File: config.mk
export PLATFORM = ihp-sg13g2
export DESIGN_NAME = program_loader
export DESIGN_NICKNAME = d
export VERILOG_FILES = /design/src/rtl/loader_pkg.sv /design/src/rtl/word_packer.sv /design/src/rtl/program_loader.sv
export SDC_FILE = /design/constraint.sdc
export NUM_CORES = 1
export LEC_CHECK = 0
export ABC_AREA = 0
export BUFFER_PORTS_ARGS = -buffer_cell sg13g2_buf_2
export CAP_MARGIN = 20
export CORE_AREA = 25 25 148 151
export CTS_CLUSTER_DIAMETER = 50
export DETAILED_ROUTE_END_ITERATION = 8
export DIE_AREA = 0 0 173 176
export SLEW_MARGIN = 20
export SYNTH_ARGS = -nofsm -noshare
export SYNTH_HDL_FRONTEND = slang
export SYNTH_SLANG_ARGS = --single-unit
File: constraint.sdc
create_clock -name clk -period 1.5 [get_ports clk]
set_input_delay 0.075 -clock clk [delete_from_list [all_inputs] [get_ports clk]]
set_output_delay 0.075 -clock clk [all_outputs]
set_load 0.02 [all_outputs]
File: src/rtl/loader_pkg.sv
// Shared types and default sizes for the serial program loader.
package loader_pkg;

  localparam int DEFAULT_ADDR_W = 8;
  localparam int DEFAULT_WORD_W = 32;
  localparam int BYTES_PER_WORD = DEFAULT_WORD_W / 8;

  typedef enum logic [2:0] {
    IDLE,
    RECV,
    WRITE,
    CHECK,
    DONE
  } state_t;

endpackage

File: src/rtl/word_packer.sv
// Byte-to-word shift register with byte counter.
// The first byte accepted ends up in the most significant byte of the word.
module word_packer
  import loader_pkg::*;
#(
  parameter int BYTES = BYTES_PER_WORD
) (
  input  logic                 clk,
  input  logic                 rst,
  input  logic                 clear,
  input  logic                 accept,
  input  logic [7:0]           byte_in,
  output logic [8*BYTES-1:0]   word,
  output logic                 word_full
);

  localparam int CNT_W = (BYTES > 1) ? $clog2(BYTES) : 1;
  localparam logic [CNT_W-1:0] LAST = CNT_W'(BYTES - 1);

  logic [CNT_W-1:0]     count;
  logic [8*BYTES-1:0]   shifted;

  // word_full flags the accept of the final byte, so the FSM can leave RECV on that edge
  assign word_full = accept && (count == LAST);

  generate
    if (BYTES == 1) begin : g_single
      assign shifted = byte_in;
    end else begin : g_multi
      assign shifted = {word[8*BYTES-9:0], byte_in};
    end
  endgenerate

  always_ff @(posedge clk or posedge rst) begin
    if (rst) begin
      word  <= '0;
      count <= '0;
    end else begin
      if (clear) begin
        count <= '0;
      end else if (accept) begin
        count <= word_full ? '0 : count + 1'b1;
      end
      if (accept) begin
        word <= shifted;
      end
    end
  end

endmodule

File: src/rtl/program_loader.sv
// Serial program loader: packs bytes into words and writes them to instruction memory.
// Optional trailing XOR checksum byte enabled by defining LOADER_CHECKSUM_EN.
module program_loader
  import loader_pkg::*;
#(
  parameter int ADDR_W = DEFAULT_ADDR_W,
  parameter int WORD_W = DEFAULT_WORD_W
) (
  input  logic              clk,
  input  logic              rst,
  input  logic              start,
  input  logic [ADDR_W-1:0] word_count,
  input  logic [7:0]        byte_in,
  input  logic              byte_valid,
  output logic              byte_ready,
  output logic              im_wren,
  output logic [ADDR_W-1:0] im_address,
  output logic [WORD_W-1:0] im_data,
  output logic              cpu_enable,
  output logic              cpu_hold,
  output logic              busy,
  output logic              done,
  output logic              error
);

  localparam int BPW = WORD_W / 8;

  state_t state, next_state;

  logic [ADDR_W-1:0] addr;
  logic [ADDR_W:0]   words_left;
  logic              accept;
  logic              word_full;
  logic              last_word;
  logic              load_start;

  assign byte_ready = (state == RECV) || (state == CHECK);
  assign accept     = byte_valid && byte_ready;
  assign load_start = (state == IDLE) && start;
  assign last_word  = (words_left == (ADDR_W+1)'(1));

  word_packer #(.BYTES(BPW)) u_packer (
    .clk       (clk),
    .rst       (rst),
    .clear     (load_start),
    .accept    (accept && (state == RECV)),
    .byte_in   (byte_in),
    .word      (im_data),
    .word_full (word_full)
  );

  always_ff @(posedge clk or posedge rst) begin
    if (rst) begin
      state <= IDLE;
    end else begin
      state <= next_state;
    end
  end

  always_comb begin
    next_state = state;
    case (state)
      IDLE:  if (start) next_state = RECV;
      RECV:  if (word_full) next_state = WRITE;
      WRITE: begin
        if (!last_word) begin
          next_state = RECV;
        end else begin
`ifdef LOADER_CHECKSUM_EN
          next_state = CHECK;
`else
          next_state = DONE;
`endif
        end
      end
      CHECK: if (accept) next_state = DONE;
      DONE:  next_state = IDLE;
      default: next_state = IDLE;
    endcase
  end

  // words_left is one bit wider so a zero word_count can stand for 2^ADDR_W words
  always_ff @(posedge clk or posedge rst) begin
    if (rst) begin
      addr       <= '0;
      words_left <= '0;
    end else if (load_start) begin
      addr       <= '0;
      words_left <= (word_count == '0) ? {1'b1, {ADDR_W{1'b0}}} : {1'b0, word_count};
    end else if (state == WRITE) begin
      addr       <= addr + 1'b1;
      words_left <= words_left - 1'b1;
    end
  end

`ifdef LOADER_CHECKSUM_EN
  logic [7:0] csum;
  logic       err;

  always_ff @(posedge clk or posedge rst) begin
    if (rst) begin
      csum <= '0;
      err  <= 1'b0;
    end else if (load_start) begin
      csum <= '0;
      err  <= 1'b0;
    end else if (accept && (state == RECV)) begin
      csum <= csum ^ byte_in;
    end else if (accept && (state == CHECK)) begin
      err  <= (byte_in != csum);
    end
  end

  assign error = err;
`else
  assign error = 1'b0;
`endif

  assign im_wren    = (state == WRITE);
  assign im_address = addr;
  assign done       = (state == DONE);
  assign busy       = (state != IDLE);
  assign cpu_hold   = busy;
  assign cpu_enable = ~busy;

endmodule

File: ihp-sg13g2_excerpts/config.mk
# Some lines of ihp-sg13g2/config.mk
# The design's config.mk overrides what is set with ?=.
export DONT_USE_CELLS += \
sg13g2_lgcp_1 \
sg13g2_sighold \
sg13g2_slgcp_1 \
sg13g2_dfrbp_2
export CORE_MARGIN ?= 17.5
export PLACE_DENSITY ?= 0.65
export MIN_ROUTING_LAYER    ?= Metal2
export MAX_ROUTING_LAYER    ?= Metal5
File: ihp-sg13g2_excerpts/tech.lef
# Some lines of ihp-sg13g2/lef/sg13g2_tech.lef
LAYER Metal2
  TYPE ROUTING ;
  DIRECTION VERTICAL ;
  PITCH 0.48 ;
  WIDTH 0.20 ;
END Metal2
LAYER Metal3
  TYPE ROUTING ;
  DIRECTION HORIZONTAL ;
  PITCH 0.42 ;
  WIDTH 0.20 ;
END Metal3
LAYER Metal4
  TYPE ROUTING ;
  DIRECTION VERTICAL ;
  PITCH 0.48 ;
  WIDTH 0.20 ;
END Metal4
LAYER Metal5
  TYPE ROUTING ;
  DIRECTION HORIZONTAL ;
  PITCH 0.42 ;
  WIDTH 0.20 ;
END Metal5
# Some lines of ihp-sg13g2/lef/sg13g2_stdcell.lef
SITE CoreSite
  CLASS CORE ;
  SIZE 0.48 BY 3.78 ;
END CoreSite
File: ihp-sg13g2_excerpts/setRC.tcl
# Some lines of ihp-sg13g2/setRC.tcl
# kohm/um and pF/um, for estimates until the routed wires are extracted.
set_layer_rc -layer Metal2 -resistance 2.53519E-03 -capacitance 1.69121E-04
set_layer_rc -layer Metal3 -resistance 1.54329E-03 -capacitance 1.82832E-04
set_layer_rc -layer Metal4 -resistance 6.31424E-04 -capacitance 1.66454E-04
set_layer_rc -layer Metal5 -resistance 6.84051E-04 -capacitance 8.57431E-05
set_wire_rc -signal -resistance 2.07259E-03 -capacitance 1.73072E-04
set_wire_rc -clock -resistance 2.48603E-03 -capacitance 1.44812E-04
File: ihp-sg13g2_excerpts/cells.lib
/* An excerpt, not the whole library; the values are those that the flow read. It holds, for a
   selection of cell families, the type with the most instances after synthesis of the first run. It
   also covers part of the worst setup path after synthesis of the first run. Delay tables are given
   for some arcs of that path, cut to the rows and columns near its slews and loads. Of an arc's
   conditions, only those that set its delay on the path are kept. The other tables are samples, cut
   to their first index points. Other cells, attributes and tables are omitted. */
/* ihp-sg13g2/lib/sg13g2_stdcell_typ_1p20V_25C.lib */
library (sg13g2_stdcell_typ_1p20V_25C) {
  delay_model : table_lookup;
  capacitive_load_unit (1,pf);
  leakage_power_unit : "1pW";
  time_unit : "1ns";
  voltage_unit : "1V";
  nom_temperature : 25;
  nom_voltage : 1.2;
  operating_conditions (sg13g2_stdcell_typ_1p20V_25C) {
    process : 1;
    temperature : 25;
    voltage : 1.2;
  }
  power_lut_template (POWER_7x7ds1) {
    variable_1 : input_transition_time;
    variable_2 : total_output_net_capacitance;
  }
  lu_table_template (TIMING_DELAY_7x7ds1) {
    variable_1 : input_net_transition;
    variable_2 : total_output_net_capacitance;
  }
  power_lut_template (passive_POWER_7x1ds1) {
    variable_1 : input_transition_time;
  }
  cell (sg13g2_buf_4) {
    area : 14.5152;
    pin (X) {
      direction : "output";
      function : "A";
      timing () {
        related_pin : "A";
        timing_sense : positive_unate;
        timing_type : combinational;
        cell_fall (TIMING_DELAY_7x7ds1) {
          index_1 ("0.0966, 0.174, 0.3294");
          index_2 ("0.001, 0.0936, 0.156");
          values ( \
            "0.0998451, 0.165055, 0.200625", \
            "0.124525, 0.191821, 0.227359", \
            "0.159644, 0.231784, 0.267445" \
          );
        }
      }
    }
    pin (A) {
      direction : "input";
      capacitance : 0.00370215;
    }
  }
  cell (sg13g2_buf_8) {
    area : 23.5872;
    pin (X) {
      direction : "output";
      function : "A";
      timing () {
        related_pin : "A";
        timing_sense : positive_unate;
        timing_type : combinational;
        cell_rise (TIMING_DELAY_7x7ds1) {
          index_1 ("0.0186, 0.0966");
          index_2 ("0.001, 0.1872");
          values ( \
            "0.0558704, 0.128711", \
            "0.0936785, 0.167695" \
          );
        }
      }
    }
    pin (A) {
      direction : "input";
      capacitance : 0.00856578;
    }
  }
  cell (sg13g2_dfrbpq_1) {
    area : 48.9888;
    cell_leakage_power : 510.516;
    pin (Q) {
      direction : "output";
      function : "IQ";
      timing () {
        related_pin : "CLK";
        timing_sense : non_unate;
        timing_type : rising_edge;
        cell_rise (TIMING_DELAY_7x7ds1) {
          index_1 ("0.0186, 0.0966, 0.174");
          index_2 ("0.001, 0.0234");
          values ( \
            "0.156312, 0.221556", \
            "0.193883, 0.259702", \
            "0.219552, 0.28525" \
          );
        }
      }
    }
    pin (CLK) {
      direction : "input";
      capacitance : 0.00276968;
      internal_power () {
        rise_power (passive_POWER_7x1ds1) {
          index_1 ("0.0186, 0.0966");
          values ( \
            "0.0110468, 0.0106605" \
          );
        }
      }
    }
    pin (D) {
      direction : "input";
      capacitance : 0.00141962;
    }
    pin (RESET_B) {
      direction : "input";
      capacitance : 0.00508666;
    }
    ff (IQ,IQN) {
      clear : "RESET_B'";
      clocked_on : "CLK";
      next_state : "D";
    }
  }
  cell (sg13g2_mux2_1) {
    area : 18.144;
    cell_leakage_power : 246.339;
    pin (X) {
      direction : "output";
      function : "(!S*A0)+(S*A1)";
      timing () {
        related_pin : "S";
        timing_sense : negative_unate;
        timing_type : combinational;
        when : "(A0 * !A1)";
        cell_rise (TIMING_DELAY_7x7ds1) {
          index_1 ("0.0186, 0.0966");
          index_2 ("0.001, 0.0234, 0.039");
          values ( \
            "0.115562, 0.184804, 0.228487", \
            "0.148863, 0.218209, 0.261906" \
          );
        }
      }
      internal_power () {
        related_pin : "S";
        rise_power (POWER_7x7ds1) {
          index_1 ("0.0186, 0.0966, 0.174");
          index_2 ("0.001, 0.0234");
          values ( \
            "0.00907677, 0.00945737", \
            "0.00898543, 0.00934673", \
            "0.00895423, 0.00924473" \
          );
        }
      }
    }
    pin (A0) {
      direction : "input";
      capacitance : 0.00278055;
    }
    pin (A1) {
      direction : "input";
      capacitance : 0.00288461;
    }
    pin (S) {
      direction : "input";
      capacitance : 0.00505031;
    }
  }
  cell (sg13g2_nand2_1) {
    area : 7.2576;
    cell_leakage_power : 81.2456;
    pin (Y) {
      direction : "output";
      function : "!(A*B)";
      timing () {
        related_pin : "A";
        timing_sense : negative_unate;
        timing_type : combinational;
        cell_fall (TIMING_DELAY_7x7ds1) {
          index_1 ("0.174, 0.3294, 0.6408");
          index_2 ("0.0234, 0.039");
          values ( \
            "0.201198, 0.27019", \
            "0.257155, 0.338092", \
            "0.339725, 0.442995" \
          );
        }
      }
    }
    pin (A) {
      direction : "input";
      capacitance : 0.00288593;
    }
    pin (B) {
      direction : "input";
      capacitance : 0.00297812;
    }
  }
  cell (sg13g2_nor2_1) {
    area : 7.2576;
    cell_leakage_power : 82.9235;
    pin (Y) {
      direction : "output";
      function : "!(A+B)";
    }
    pin (A) {
      direction : "input";
      capacitance : 0.00304068;
    }
    pin (B) {
      direction : "input";
      capacitance : 0.00291906;
    }
  }
  cell (sg13g2_nor2b_1) {
    area : 9.072;
    pin (Y) {
      direction : "output";
      function : "!(A+!B_N)";
      timing () {
        related_pin : "B_N";
        timing_sense : positive_unate;
        timing_type : combinational;
        cell_rise (TIMING_DELAY_7x7ds1) {
          index_1 ("0.0186, 0.0966, 0.174");
          index_2 ("0.0234, 0.039");
          values ( \
            "0.203199, 0.292994", \
            "0.236985, 0.327056", \
            "0.258726, 0.348764" \
          );
        }
      }
    }
    pin (A) {
      direction : "input";
      capacitance : 0.00292348;
    }
    pin (B_N) {
      direction : "input";
      capacitance : 0.00226593;
    }
  }
  cell (sg13g2_o21ai_1) {
    area : 9.072;
    cell_leakage_power : 126.64;
    pin (Y) {
      direction : "output";
      function : "!((A1+A2)*B1)";
    }
    pin (A1) {
      direction : "input";
      capacitance : 0.00337155;
    }
    pin (A2) {
      direction : "input";
      capacitance : 0.0033406;
    }
    pin (B1) {
      direction : "input";
      capacitance : 0.00320963;
    }
  }
}
Word level (Yosys, flattened, before mapping)
Cells that the tools add are included.
{"block": "totals", "register_bits": 54, "input_bits": 20, "out_inout_bits": 47}
{"block": "op_classes", "addsub": 3, "n_eq_ne": 9, "mux": 13, "bitwise": 1, "n_reduce_logical": 11}
{"cell": "two-way mux 9 bit", "n": 3}
{"cell": "two-way mux 8 bit", "n": 2}
{"cell": "two-way mux 3 bit", "n": 4}
{"cell": "case mux 3 bit (4 select lines)", "n": 1}
{"cell": "equality test 9 x 1 -> 1 bit (second input constant)", "n": 1}
{"cell": "subtractor 9 x 1 -> 9 bit (second input constant)", "n": 1}
{"cell": "adder 8 x 1 -> 8 bit (second input constant)", "n": 1}
{"cell": "zero test 8 bit", "n": 1}
{"cell": "equality test 3 x 2 -> 1 bit (second input constant)", "n": 2}
{"cell": "two-way mux 2 bit", "n": 3}
{"cell": "logical AND 1 bit", "n": 4}
{"cell": "inequality test 2 bit (second input constant)", "n": 2}
{"cell": "nonzero test 2 bit", "n": 2}
{"cell": "equality test 3 x 1 -> 1 bit (second input constant)", "n": 1}
{"cell": "equality test 3 bit (second input constant)", "n": 1}
{"cell": "zero test 3 bit", "n": 1}
{"cell": "AND reduction 3 bit", "n": 1}
{"cell": "nonzero test 3 bit", "n": 1}
{"cell": "adder 2 x 1 -> 2 bit (second input constant)", "n": 1}
{"cell": "equality test 2 bit (second input constant)", "n": 1}
{"cell": "inequality test 2 x 1 -> 1 bit (second input constant)", "n": 1}
{"cell": "logical OR 1 bit", "n": 1}
{"cell": "NOT 1 bit", "n": 1}

Logic depth before layout (Yosys ltp)
Gate-level depths: netlist of the first run.
{"block": "logic_depth", "word_depth": 8, "ltp_mapped": 7}

Hierarchy
A second synthesis of the first run with hierarchy kept.
{"block": "unflattened", "hier_cells": 205, "area_unflattened_um2": 4532.3}
{"module": "word_packer", "instances": 1, "cells_each": 78, "area_per_inst_um2": 2511.1, "seq_area_each_um2": 1665.6}
{"module": "program_loader", "instances": 1, "cells_each": 127, "area_per_inst_um2": 2021.1, "seq_area_each_um2": 979.8}

Least setup slack after synthesis of the first run
OpenSTA, ideal clock, no wires.
{"block": "synth_timing", "path_type": "flip-flop to flip-flop", "start": "reg state[0]", "end": "reg u_packer.word[0]", "arrival_ns": 1.025, "required_time_ns": 1.381, "setup_slack_ns": 0.356, "stages_incl_launch_ff": 6, "n_path_buf": 2, "period_less_slack_ns": 1.144, "path_cell_list": "dfrbpq_1 > buf_8 > nor2b_1 > nand2_1 > buf_4 > mux2_1"}
{"block": "synth_via", "elab_chain_len": 4, "word_cells_on_any_way": 5, "cone_classes": "eq/ne (2); reduce/logical (3)"}
{"element": "from (decl)", "line": "program_loader.sv:28", "source": "state_t state, next_state;"}
{"element": "from (signal assigned)", "line": "program_loader.sv:56", "source": "state <= next_state;"}
{"element": "equality test 3 x 1 -> 1 bit or equality test 3 x 2 -> 1 bit (tied branches)", "line": "program_loader.sv:37", "source": "assign byte_ready = (state == RECV) || (state == CHECK);"}
{"element": "logical OR 1 bit (*)", "line": "program_loader.sv:37"}
{"element": "net byte_ready", "line": "program_loader.sv:15", "source": "output logic byte_ready,"}
{"element": "logical AND 1 bit (*)", "line": "program_loader.sv:38", "source": "assign accept = byte_valid && byte_ready;"}
{"element": "logical AND 1 bit (*)", "line": "program_loader.sv:46", "source": ".accept (accept && (state == RECV)),"}
{"element": "to (signal assigned)", "line": "word_packer.sv:45", "source": "word <= shifted;"}
{"element": "to (decl)", "line": "word_packer.sv:13", "source": "output logic [8*BYTES-1:0] word,"}
Mark *: on every way through the listed nets, which the timed path passes. The rest lies on a longest branch.
A chain may end at the register's enable or synchronous reset.

Final worst setup path of the first run
{"block": "layout_timing", "start": "reg state[0]", "end": "reg u_packer.word[25]"}
{"block": "layout_via", "elab_chain_len": 4, "word_cells_on_any_way": 5, "cone_classes": "eq/ne (2); reduce/logical (3)"}
{"element": "equality test 3 x 1 -> 1 bit or equality test 3 x 2 -> 1 bit (tied branches)", "line": "program_loader.sv:37, program_loader.sv:46"}
{"element": "logical OR 1 bit", "line": "program_loader.sv:37"}
{"element": "logical AND 1 bit", "line": "program_loader.sv:38"}
{"element": "logical AND 1 bit (*)", "line": "program_loader.sv:46"}
Every way passes the cells marked *; elsewhere a longest branch is shown, timed or not.

Cells and area after synthesis of the first run, for the excerpt's cell types
{"cell_type": "dfrbpq_1", "n": 54, "area_um2": 2645.4}
{"cell_type": "mux2_1", "n": 32, "area_um2": 580.6}
{"cell_type": "nand2_1", "n": 16, "area_um2": 116.1}
{"cell_type": "nor2_1", "n": 15, "area_um2": 108.9}
{"cell_type": "o21ai_1", "n": 14, "area_um2": 127.0}
{"cell_type": "nor2b_1", "n": 4, "area_um2": 36.3}
{"cell_type": "buf_4", "n": 3, "area_um2": 43.5}
{"cell_type": "buf_8", "n": 1, "area_um2": 23.6}
{"cell_type": "types not in the excerpt (21)", "n": 76, "area_um2": 769.3}
{"cell_type": "all cells", "n": 215, "area_um2": 4450.7}

Slew, load and delay along the worst setup path after synthesis of the first run
OpenSTA, ideal clock, no wires.
{"block": "synth_path_start", "path_type": "flip-flop to flip-flop", "launch_clock_arrival_ns": 0.0000}
{"cell_type": "dfrbpq_1", "arc": "CLK -> Q", "edges": "rise -> rise", "input_transition_ns": 0.0000, "output_load_pF": 0.0087, "arc_delay_ns": 0.1698}
{"cell_type": "buf_8", "arc": "A -> X", "edges": "rise -> rise", "input_transition_ns": 0.0467, "output_load_pF": 0.0282, "arc_delay_ns": 0.0802}
{"cell_type": "nor2b_1", "arc": "B_N -> Y", "edges": "rise -> rise", "input_transition_ns": 0.0287, "output_load_pF": 0.0286, "arc_delay_ns": 0.2375}
{"cell_type": "nand2_1", "arc": "A -> Y", "edges": "rise -> fall", "input_transition_ns": 0.2506, "output_load_pF": 0.0257, "arc_delay_ns": 0.2398}
{"cell_type": "buf_4", "arc": "A -> X", "edges": "fall -> fall", "input_transition_ns": 0.1922, "output_load_pF": 0.0500, "arc_delay_ns": 0.1646}
{"cell_type": "mux2_1", "arc": "S -> X", "edges": "fall -> rise", "input_transition_ns": 0.0572, "output_load_pF": 0.0014, "arc_delay_ns": 0.1333}
{"block": "synth_capture", "arrival_ns": 1.0252, "required_time_ns": 1.3811, "setup_slack_ns": 0.3559}

==> results of run 1 <==
[flip-flops by register name, indices dropped and copies added, names as in the netlist]
name and flops:
im_address 8, state 3, u_packer.count 2, u_packer.word 32, words_left 9
[routing by layer]
| metal | track usage, % | part of all wire [%] | up-vias |
|---|---|---|---|
| Metal1 | - | - | 967 |
| Metal4 | 0 | 0.32 | 0 |
| Metal3 | 7.24 | 51 | 14 |
| Metal2 | 8.45 | 49 | 791 |
| Metal5 | 0 | 0 | - |
[per-stage QoR]
stage	worst slack [ns]	cells	total power, W	hold slack, ns	cell area, µm²
after global placement	0.376	289	0.00479	0.248	5090
after global routing	0.193	307	0.00559	0.000419	5340
after CTS	0.298	303	0.00535	0.00810	5280
after floorplan	0.271	215	0.00419	0.171	4450
after detailed placement	0.316	289	0.00483	0.248	5090
final	0.342	307	0.00529	0.0217	5340
[cell usage after synthesis, drive strengths merged]
| cell | instances |
|---|---|
| inv | 11 |
| nand3 | 8 |
| a221oi | 3 |
| nand2 | 16 |
| tielo | 1 |
| a21oi | 4 |
| nor2b | 4 |
| xnor2 | 4 |
| and2 | 3 |
| or3 | 1 |
| mux2 | 32 |
| or2 | 3 |
| nand2b | 1 |
| nand4 | 5 |
| nor2 | 16 |
| nor4 | 5 |
| buf | 11 |
| nor3 | 6 |
| xor2 | 6 |
| dfrbpq | 54 |
| and3 | 3 |
| nand3b | 4 |
| o21ai | 14 |
[logic make-up after synthesis]
group | after synthesis | synth area share, %
simple gates | 75 | 15.4
flops | 54 | 59.4
mux | 32 | 13.0
buf+inv | 22 | 4.04
compound gates | 21 | 4.65
xor+xnor | 10 | 3.26
other cells | 1 | 0.163
[tightest hold or removal path, cell delays in order]
cell            delay [ns]
sg13g2_buf_2          0.06
sg13g2_nand2_1        0.03
sg13g2_nand3_1        0.05
[worst paths after layout]
path                       depth (start not counted)         startpoint           endpoint  slack (ns)
hold reg to reg                                    1  u_packer.word[28]  u_packer.word[28]        0.32
setup / recovery                                   4           state[0]  u_packer.word[25]        0.34
max in group asynchronous                          4                rst      im_address[3]        0.88
setup reg to reg                                   4           state[0]  u_packer.word[25]        0.34
hold / removal                                     3      word_count[5]      words_left[5]        0.02
min in group asynchronous                          2                rst  u_packer.count[1]        0.13
[layout make-up]
cell class | instances | area, µm² | share of cell area [%]
sequential | 54 | 2650 | 49.5
multi-input combinational | 138 | 1620 | 30.3
timing repair buffer | 92 | 869 | 16.3
clock buffer | 9 | 131 | 2.45
inverter | 11 | 59.9 | 1.12
clock inverter | 2 | 10.9 | 0.204
tie | 1 | 7.26 | 0.136
[power groups by stage]
stage	logic, W	clock network, W	registers, W
after global placement	0.00166	0	0.00314
after CTS	0.00168	0.000537	0.00313
final	0.00165	0.000513	0.00312
after detailed placement	0.00167	0	0.00316
after floorplan	0.000862	0	0.00332
after global routing	0.00180	0.000585	0.00320
==> parameters.txt, run 1 <==
Parameter                              Value

Status
  Outcome ... finished clean

Setup path
  Number of buffer and inverter instances along the worst setup path ... 1
  Arrival time at the worst endpoint ... between 1 and 1.5 ns
  Maximum cell stage delay along the critical path ... 0.27 ns
  Crit path kind ... flop to flop
  Maximum fanout encountered on the critical timing path ... 8
  WP data required ... 1.62 ns
  Type of origin of the critical path ... flop
  CP Capture Type ... flop
  Cell-by-cell listing of the critical path ... nor2b_1 > nand2_1 > buf_2 > mux2_1
  Category of cells accounting for the largest share of critical-path delay ... simple AND/OR/NAND/NOR gates
  Cell at the slowest stage of the critical path ... sg13g2_dfrbpq_1

Final layout
  Final-layout fill cell count ... 936
  Most common library cell in the layout ignoring fill and taps ... sg13g2_buf_2
  Final net count ... about 330
  Antenna Diode Count ... 0
  Util after Layout ... 36.1%
  Most frequent cells in the layout ... sg13g2_buf_2 (68), sg13g2_dfrbpq_1 (54), sg13g2_mux2_1 (32), sg13g2_nand2_1 (16)
  Fraction of layout cells with a size suffix above 1 ... 26.7%
  Post-synthesis to final-layout area growth ... 20.0%

Power
  Cell internal power dissipation ... 0.00385 W
  Maximum VDD drop ... between 6 and 7 mV
  Pleak ... 619 nW
  Pwr per Cell Area ... 989 nW/µm²
  Proportion of power drawn by combinational gates ... between 30% and 40%
  Share of total power in sequential cells ... 59.1%
  Share of total power consumed by net switching ... 27.2%
  Reported net switching power ... 0.00144 W
  Fraction of power consumed by the clock network ... under 10%

Clock tree
  Cts bufs inserted ... 9
  Post-CTS resize count ... 0
  CTS H-tree lvls ... 3
  Buffers inserted during post-CTS setup optimization ... 0
  CTS Hold Bufs ... 3
  Maximum buffer depth of the clock tree ... 2
  Clock latency at the later pin of the worst-skew pair ... 0.23 ns
  Clk pin slew, worst setup/hold paths ... roughly 0.050 ns
  CTS Root Buffer Type ... sg13g2_buf_4
  TritonCTS clock tree ... done
  Count of clock tree sinks ... 54

Timing
  Pins over their slew limit ... 0
  Number of endpoints failing setup at the final stage ... 0
  Highest achievable clock rate ... between 800 and 900 MHz
  Worst-case headroom to the max-slew limit ... 89.0%
  Share of the clock period used by the worst path ... 77.2%
  TNS Setup ... 0 ns
  Final critical-path required period ... around 1.2 ns
  Pins over their fanout limit ... 0
  Setup repair after global routing missed its margin ... no
  Final setup skew ... 0.00433 ns
  Transition at the pin with the smallest max-transition slack ... 0.276 ns
  Final Hold Violating Endpoints ... 0

Drt
  Metal3 routed WL ... 4390 µm
  DR pass1 iterations ... 4
  Antenna-violating nets left ... 0
  Via density ... 5.77
  Starting DRC count in detailed routing ... 81
  Final routed wire length divided by cell count ... 28.1 µm
  WL final ... roughly 8600 µm
  Metal4 wire length ... 28 µm
  DRC violations left ... 0
  Total number of vias ... between 1500 and 2000
  Detailed-routing wirelength on Metal2 ... 4220 µm

Die
  Inserted tap cell count ... 0
  IO Pins ... between 60 and 70
  Total number of placement rows ... 32
  Chip Height ... 176 µm
  Die footprint ... around 30000 µm²
  Initial cell density of the core ... 30.1%
  Die outline width ... ~170 µm
  Placeable core area ... 14800 µm²

Logic synthesis
  Syn avg cell area ... ~21 µm²
  Area contributors post-synth ... sg13g2_dfrbpq_1 (59%), sg13g2_mux2_1 (13%), sg13g2_o21ai_1 (2.9%)
  Netlist area before placement ... 4450 µm²
  Post-Synthesis Net Count ... 235
  Post-Syn Instances ... 215
  Sequential area share after synthesis ... between 50 and 60%
  Area share of the leading cell type in the synthesized netlist ... 59.4%
  Count of synthesis-stage warnings from yosys ... 1
  FF+latch count, synth ... between 50 and 60
  Number of distinct library cells after synthesis ... 29
  Cell type with the highest aggregate area in the netlist ... sg13g2_dfrbpq_1

Flow run
  Max-cap violations ... 0

Global route
  Largest net degree at the start of global routing ... 9
  Sum of overflow across all layers after global routing ... 0
  Number of global-route vias before repair ... 1961
  Global-route wire length before repair ... between 10000 and 15000 µm
  Initial antenna violation count ... 0
  All-layer global routing usage ... 3.90%

Placed design
  Placed wire-length estimate ... 7020 µm
  Final GP Congestion ... 0.557
  Number of input and output port buffers inserted ... 65

Hold path
  Type of the tightest min-delay check ... input pin to flop
(Power assumes the default switching activity.)
==> run 2, diff against run 1 <==
- clock period: 1.5 -> 1 ns (I/O delays scaled with it)
==> run 2 against run 1 <==
  * The run now ends with setup timing unresolved
  * Flip-flop and latch count unchanged
  * Count of clock-buffer cells in the layout increased by 4
  * Non-clock buffer count grew 41
  * Power is 59% higher
  * Core utilization increased by 3.8 points
  * Clock power up 65%
  * Routed wire length is 9.5% higher
  * Worst hold slack improved by 0.017 ns
  * Cell count increased by 15%
  * Via count increased by 9.8%
  * Setup slack lost 0.36 ns
  * Critical path depth rose by 3
  * Highest routed layer unchanged
==> parameters.txt, run 2 (synthesized netlist as in run 1, its figures left out) <==
Parameter                              Value

Status
  Outcome ... complete, but fails checks
  Failing checks ... setup timing

Timing
  TNS Setup ... -0.0171 ns (-0.0171 ns)
  Share of the clock period used by the worst path ... 102%
  Final Hold Violating Endpoints ... 0 (unchanged)
  Highest achievable clock rate ... just under 1000 MHz
  Final setup skew ... 0.00556 ns (+0.00122 ns)
  Worst-case headroom to the max-slew limit ... 90.1% (+1.1 points)
  Pins over their fanout limit ... 0 (unchanged)
  Pins over their slew limit ... 0 (unchanged)
  Transition at the pin with the smallest max-transition slack ... 0.247 ns (-0.0285 ns)
  Number of endpoints failing setup at the final stage ... 2 (+2)
  Setup repair after global routing missed its margin ... yes
  Final critical-path required period ... 1.02 ns
  Worst-case setup margin in the final layout ... -0.0170 ns (-0.359 ns)

Global route
  GRT Metal2 Usage ... 9.21% (+0.76 points)
  Metal4 Track Usage GR ... 0% (unchanged)
  All-layer global routing usage ... 4.17% (+0.27 points)
  Sum of overflow across all layers after global routing ... 0 (unchanged)
  Global routing Metal3 resource utilization ... 7.61% (+0.37 points)
  Number of global-route vias before repair ... 2106 (+7.4%)
  Global-route wire length before repair ... 14300 µm (+8.6%)
  Layer carrying the most global-route usage ... Metal2
  Largest net degree at the start of global routing ... 9 (unchanged)
  Initial antenna violation count ... 0 (unchanged)

Drt
  Total number of vias ... 1946 (+9.8%)
  Antenna-violating nets left ... 0 (unchanged)
  Final routed wire length divided by cell count ... 26.9 µm (-4.5%)
  WL final ... 9450 µm (+9.5%)
  Via density ... 5.53 (-4.2%)
  DR pass1 iterations ... 4 (unchanged)
  DRC violations left ... 0 (unchanged)
  Starting DRC count in detailed routing ... 110 (+36%)

Clock tree
  Count of clock tree sinks ... 54 (unchanged)
  CTS H-tree lvls ... 3 (unchanged)
  Maximum buffer depth of the clock tree ... 2 (unchanged)
  Clock latency at the later pin of the worst-skew pair ... 0.23 ns (about the same)
  Clk pin slew, worst setup/hold paths ... 0.05 ns (about the same)
  Cts bufs inserted ... 9 (unchanged)
  TritonCTS clock tree ... done
  CTS Root Buffer Type ... sg13g2_buf_4

Power
  Pwr per Cell Area ... 1420 nW/µm² (+44%)
  Pleak ... 592 nW (-4.4%)
  Overall power after layout ... 0.00840 W (+59%)
  Maximum VDD drop ... 17.3 mV (+160%)

Die
  Chip Height ... 176 µm (unchanged)
  Inserted tap cell count ... 0 (unchanged)
  IO Pins ... 67 (unchanged)
  Placeable core area ... 14800 µm² (unchanged)
  Total number of placement rows ... 32 (unchanged)
  Initial cell density of the core ... 30.1% (unchanged)
  Die outline width ... 173 µm (unchanged)
  Die footprint ... 30400 µm² (unchanged)

Final layout
  Most frequent cells in the layout ... sg13g2_buf_2 (74), sg13g2_dfrbpq_1 (50), sg13g2_buf_1 (38), sg13g2_mux2_1 (32)
  Area of combinational cells with multiple inputs ... 1650 µm² (+1.7%)
  Final net count ... 368 (+13%)
  Post-synthesis to final-layout area growth ... 32.8%
  Final-layout fill cell count ... 920 (-1.7%)
  Flip-flop count of the largest register, all copies and words added ... 32 (unchanged)
  Biggest register ... u_packer.word
  Most common library cell in the layout ignoring fill and taps ... sg13g2_buf_2
  Fraction of layout cells with a size suffix above 1 ... 31.8% (+5.1 points)
  Sequential cell area ... 2650 µm² (+0.27%)
  Antenna Diode Count ... 0 (unchanged)

Setup path
  WP data required ... 0.95 ns (-0.67 ns)
  Timing startpoint of the critical path ... state[2]
  Crit path kind ... flop to output pin
  Arrival time at the worst endpoint ... 0.97 ns (-0.31 ns)
  Type of origin of the critical path ... flop
  Reg-to-reg startpoint ... state[2]
  CP Capture Type ... output pin
  R2r worst-path depth ... 8 (+4)
  Maximum fanout encountered on the critical timing path ... 4 (-4)

Hold path
  Number of cells on the worst hold path ... 3 (unchanged)
  Worst hold start ... byte_valid
  Type of the tightest min-delay check ... input pin to flop

Flow run
  Max-cap violations ... 0 (unchanged)

Placed design
  Placed wire-length estimate ... 7150 µm (+1.9%)
  Final GP Congestion ... 0.560 (+0.68%)
  Number of input and output port buffers inserted ... 65 (unchanged)
==> run 2: changes by cell type in the layout (fill, tap and decap cells not counted), moves of 3 or more <==
cell / before / now
sg13g2_buf_2: 68 / 74
sg13g2_inv_2: 0 / 4
sg13g2_nand2_1: 16 / 13
sg13g2_dfrbpq_2: 0 / 4
sg13g2_buf_4: 11 / 14
sg13g2_dfrbpq_1: 54 / 50
sg13g2_buf_8: 0 / 7
sg13g2_dlygate4sd3_1: 7 / 13
sg13g2_nand2_2: 0 / 3
sg13g2_buf_1: 15 / 38
sg13g2_inv_1: 13 / 9
==> run 2: critical path, stage by stage, from the launching register on <==
cell and delay, ns:
sg13g2_dfrbpq_2 0.20, sg13g2_buf_8 0.08, sg13g2_buf_8 0.07, sg13g2_nor2_2 0.07
sg13g2_buf_1 0.11, sg13g2_nand2_2 0.08, sg13g2_inv_2 0.05, sg13g2_buf_8 0.08
==> run 2: path summary, 6_finish.rpt <==
kind	end	slack, ns
worst max-delay path	im_wren	-0.02
worst min-delay path	state[2]	0.04
worst max register to register	words_left[0]	0.01
worst min register to register	u_packer.word[26]	0.32
max in group asynchronous	words_left[5]	0.61
min in group asynchronous	u_packer.word[19]	0.06
==> run 2: cell type report <==
class	count	share of cell area, %
flip-flops and latches	54	44.9
multi-input cells	138	27.8
repair buffers	133	23.1
clock buffers	13	2.70
inverters	11	1.14
clock inverters	2	0.184
tie cells	1	0.123
==> run 2: repair_timing <==
item,in CTS,in global routing
hold buffers,12,1
pin swaps,3,5
gates resized for setup,13,11
setup endpoints to repair,14,19
hold endpoints to repair,12,1
setup buffers,6,6
==> run 2: per-stage QoR <==
stage                     setup WS, ns  util (%)  instances  instance area, µm²  hold slack [ns]
after floorplan                -0.0620         -        215                4460            0.146
after global placement          0.0125      35.8        313                5300            0.220
after detailed placement       -0.0424      35.8        313                5300            0.226
after CTS                      -0.0339      39.2        346                5800          0.00550
after global routing            -0.104      39.9        352                5910           0.0290
final                          -0.0170      39.9        352                5910           0.0384
==> run 2: report_power, final <==
group | switching, W | internal (W) | total [W]
logic | 0.00143 | 0.00149 | 0.00292
clock network | 0.000464 | 0.000383 | 0.000847
registers | 0.000421 | 0.00422 | 0.00464
==> run 2: metal layers <==
metal   up-vias  routed length (µm)
Metal2      865                4750
Metal3       29                4570
Metal1     1052                   -
Metal5        -                   0
Metal4        0                 135
==> run 3, diff against run 2 <==
- ABC_AREA: 0 -> 1
- CORE_AREA: 25 25 148 151 -> 25 25 147 150
- DIE_AREA: 0 0 173 176 -> 0 0 172 175
- HOLD_SLACK_MARGIN: unset -> 0.08
==> run 3 against run 2 <==
  * The run still ends with setup timing unresolved
  * Cell count is 7.1% higher
  * Sequential share of layout area is 1.1 points lower
  * Global-route usage is 0.24 points higher
  * First-iteration DRC count is 17% lower
  * Routed wire length is 3.6% higher
  * Count of clock-buffer cells in the layout is 4 lower
  * Setup slack worse by 0.0094 ns
  * Critical endpoint is now im_address[1]
  * Highest routed layer unchanged
==> parameters.txt, run 3 <==
Parameter                              Value

Setup path
  Number of buffer and inverter instances along the worst setup path ... 2 (-3)
  Endpoint of the worst-slack reg-to-reg timing path ... im_address[1]
  Capture point of the worst path ... im_address[1]
  Type of origin of the critical path ... flop
  CP Depth ... 7 (unchanged)
  Slack of the worst reg-to-reg path ... -0.03 ns (-0.04 ns)
  Arrival time at the worst endpoint ... 1.13 ns (+0.16 ns)
  Reg-to-reg startpoint ... state[1]
  CP Capture Type ... flop
  Cell-by-cell listing of the critical path ... nor2_2 > nand3_1 > buf_4 > nand2_2 > buf_8 > a21oi_2 > a221oi_1
  Cell at the slowest stage of the critical path ... sg13g2_dfrbpq_2
  Maximum fanout encountered on the critical timing path ... 7 (+3)
  WP data required ... 1.10 ns (+0.15 ns)
  Crit path kind ... flop to flop
  Maximum cell stage delay along the critical path ... 0.21 ns (about the same)
  Timing startpoint of the critical path ... state[1]
  Category of cells accounting for the largest share of critical-path delay ... simple AND/OR/NAND/NOR gates
  R2r worst-path depth ... 7 (-1)

Placed design
  Placed wire-length estimate ... 7420 µm (+3.8%)
  # placed instances ... 337 (+7.7%)
  Worst setup slack before clock tree synthesis ... -0.0345 ns (+0.00784 ns)
  Area after detailed placement ... 5300 µm² (about the same)
  Final GP Congestion ... 0.460 (-18%)
  Number of input and output port buffers inserted ... 65 (unchanged)

Logic synthesis
  Post-Syn Instances ... 242 (+13%)
  Syn avg cell area ... 18.1 µm² (-12%)
  Count of synthesis-stage warnings from yosys ... 1 (unchanged)
  Cell type with the highest aggregate area in the netlist ... sg13g2_dfrbpq_1
  Most frequently used cell type in the post-synthesis netlist ... sg13g2_dfrbpq_1
  FF+latch count, synth ... 54 (unchanged)
  Top_reg_cell synth ... sg13g2_dfrbpq_1
  Most frequent cells after synthesis ... sg13g2_dfrbpq_1 (54), sg13g2_inv_1 (28), sg13g2_nor2_1 (28), sg13g2_o21ai_1 (22), sg13g2_a21oi_1 (20)
  Number of distinct library cells after synthesis ... 28 (-3.4%)
  Sequential area share after synthesis ... 60.3% (+0.91 points)
  Netlist area before placement ... 4380 µm² (-1.5%)
  Area contributors post-synth ... sg13g2_dfrbpq_1 (60%), sg13g2_mux2_1 (6.6%), sg13g2_nor2_1 (4.6%)
  Area share of the leading cell type in the synthesized netlist ... 60.3% (+0.91 points)
  Post-Synthesis Net Count ... 262 (+11%)

Status
  Outcome ... complete, but fails checks
  Failing checks ... setup timing

Power
  Pleak ... 580 nW (-2.1%)
  Maximum VDD drop ... 15.1 mV (-13%)
  Pwr per Cell Area ... 1450 nW/µm² (+2.1%)

Timing
  TNS Setup ... -0.0586 ns (-0.0415 ns)
  Transition at the pin with the smallest max-transition slack ... 0.229 ns (-0.0183 ns)
  Worst-case setup margin in the final layout ... -0.0264 ns (-0.00938 ns)
  Highest achievable clock rate ... 974 MHz (-0.91%)
  Final critical-path required period ... 1.03 ns (+0.00938 ns)
  Final setup skew ... 0.00410 ns (-0.00146 ns)
  Pins over their fanout limit ... 0 (unchanged)
  Setup repair after global routing missed its margin ... yes
  Pins over their slew limit ... 0 (unchanged)
  Final Hold Violating Endpoints ... 0 (unchanged)
  Worst-case headroom to the max-slew limit ... 90.9% (+0.73 points)
  Share of the clock period used by the worst path ... 103% (+0.94 points)
  Number of endpoints failing setup at the final stage ... 4 (+2)

Global route
  Initial antenna violation count ... 0 (unchanged)
  Number of global-route vias before repair ... 2151 (+2.1%)
  Largest net degree at the start of global routing ... 9 (unchanged)
  Global-route wire length before repair ... 14600 µm (+1.8%)
  Sum of overflow across all layers after global routing ... 0 (unchanged)
  All-layer global routing usage ... 4.40% (+0.24 points)

Drt
  DR pass1 iterations ... 7 (+3)
  DRC violations left ... 0 (unchanged)
  Final routed wire length divided by cell count ... 26.0 µm (-3.3%)
  Via density ... 5.61 (+1.4%)
  Starting DRC count in detailed routing ... 91 (-17%)
  WL final ... 9790 µm (+3.6%)
  Total number of vias ... 2114 (+8.6%)
  Antenna-violating nets left ... 0 (unchanged)

Flow run
  Max-cap violations ... 0 (unchanged)

Clock tree
  CTS Root Buffer Type ... sg13g2_buf_4
  Count of clock tree sinks ... 54 (unchanged)
  TritonCTS clock tree ... done
  Maximum buffer depth of the clock tree ... 2 (unchanged)
  Cts bufs inserted ... 9 (unchanged)
  CTS H-tree lvls ... 3 (unchanged)
  Clock latency at the later pin of the worst-skew pair ... 0.24 ns (about the same)
  Clk pin slew, worst setup/hold paths ... 0.05 ns (about the same)

Final layout
  Most frequent cells in the layout ... sg13g2_buf_2 (69), sg13g2_dfrbpq_1 (51), sg13g2_buf_1 (33), sg13g2_inv_1 (27)
  Most common library cell in the layout ignoring fill and taps ... sg13g2_buf_2
  Fraction of layout cells with a size suffix above 1 ... 32.6% (+0.81 points)
  Flip-flop count of the largest register, all copies and words added ... 32 (unchanged)
  Post-synthesis to final-layout area growth ... 38.0%
  Post-route cell area ... 6050 µm² (+2.4%)
  Post-Layout Cell Count ... 377 (+7.1%)
  Util after Layout ... 41.2% (+1.3 points)
  Antenna Diode Count ... 0 (unchanged)
  Final net count ... 397 (+7.9%)
  Biggest register ... u_packer.word

Die
  Inserted tap cell count ... 0 (unchanged)
  IO Pins ... 67 (unchanged)
  Placeable core area ... 14700 µm² (-0.78%)
  Die footprint ... 30100 µm² (-1.1%)
  Total number of placement rows ... 32 (unchanged)
  Initial cell density of the core ... 29.8% (-0.22 points)
  Die outline width ... 172 µm (-0.58%)
  Chip Height ... 175 µm (-0.57%)

Hold path
  Type of the tightest min-delay check ... input pin to flop
[run 3: cell types whose count changed after synthesis, sizes merged, moves of 6 or more]
| cell | delta |
|---|---|
| nor2 | +14 |
| inv | +20 |
| o21ai | +8 |
| a21oi | +16 |
| nand2 | +6 |
| xor2 | -6 |
| mux2 | -16 |
[run 3: area by class of cell]
type,instances,area (µm²)
inverter,31,183
multi-input combinational,147,1530
sequential,54,2650
tie,1,7.26
clock buffer,9,131
clock inverter,2,10.9
fill,915,8640
timing repair buffer,133,1540
[run 3: timing repair]
| action | CTS | global route |
|---|---|---|
| hold buffers | 17 | 0 |
| endpoints found under the hold margin | 19 | 0 |
| setup buffers | 5 | 8 |
| pin swaps | 4 | 13 |
| gates cloned | 0 | 0 |
| gates resized for setup | 6 | 34 |
| endpoints found under the setup margin | 31 | 36 |
[run 3: how the worst min path moves through the flow]
stage | startpoint | endpoint | slack [ns] | depth (start not counted)
finish | word_count[6] | words_left[6] | 0.13 | 5
CTS | word_count[6] | words_left[6] | 0.12 | 5
detailed placement | byte_in[1] | u_packer.word[1] | 0.24 | 2
floorplan | start | im_address[1] | 0.13 | 1
global placement | start | im_address[1] | 0.23 | 2
global route | word_count[6] | words_left[8] | 0.14 | 5
[run 3: cells by family after synthesis]
kind of cell    synth area share, %
compound gates                 10.3
xor+xnor                      0.993
buf+inv                        6.13
flops                          60.3
mux                            6.62
other cells                   0.166
simple gates                   15.4
[run 3: worst reg2reg max path, stage delays in order, from the launching register on]
cell             delay, ns
sg13g2_dfrbpq_2       0.21
sg13g2_nor2_2         0.09
sg13g2_nand3_1        0.16
sg13g2_buf_4          0.14
sg13g2_nand2_2        0.07
sg13g2_buf_8          0.09
sg13g2_a21oi_2        0.05
sg13g2_a221oi_1       0.08
[run 3: report_power, final]
part	switching, W	internal, W
clock	0.000459	0.000338
sequential	0.000392	0.00423
combinational	0.00172	0.00165
[run 3: through the flow]
stage | total power [W] | hold WS, ns
5_1_grt | 0.00928 | 0.138
2_1_floorplan | 0.00628 | 0.132
3_5_place_dp | 0.00761 | 0.240
3_3_place_gp | 0.00755 | 0.231
6_report | 0.00879 | 0.131
4_1_cts | 0.00851 | 0.121
[run 3: per-layer routing]
metal / global-route usage [%] / share of wire (%) / up-vias / wire length, µm
Metal2: 12.5 / 61 / 958 / 6020
Metal5: 0 / 0 / - / 0
Metal4: 0 / 3.0 / 0 / 296
Metal1: - / - / 1115 / -
Metal3: 5.76 / 36 / 41 / 3480
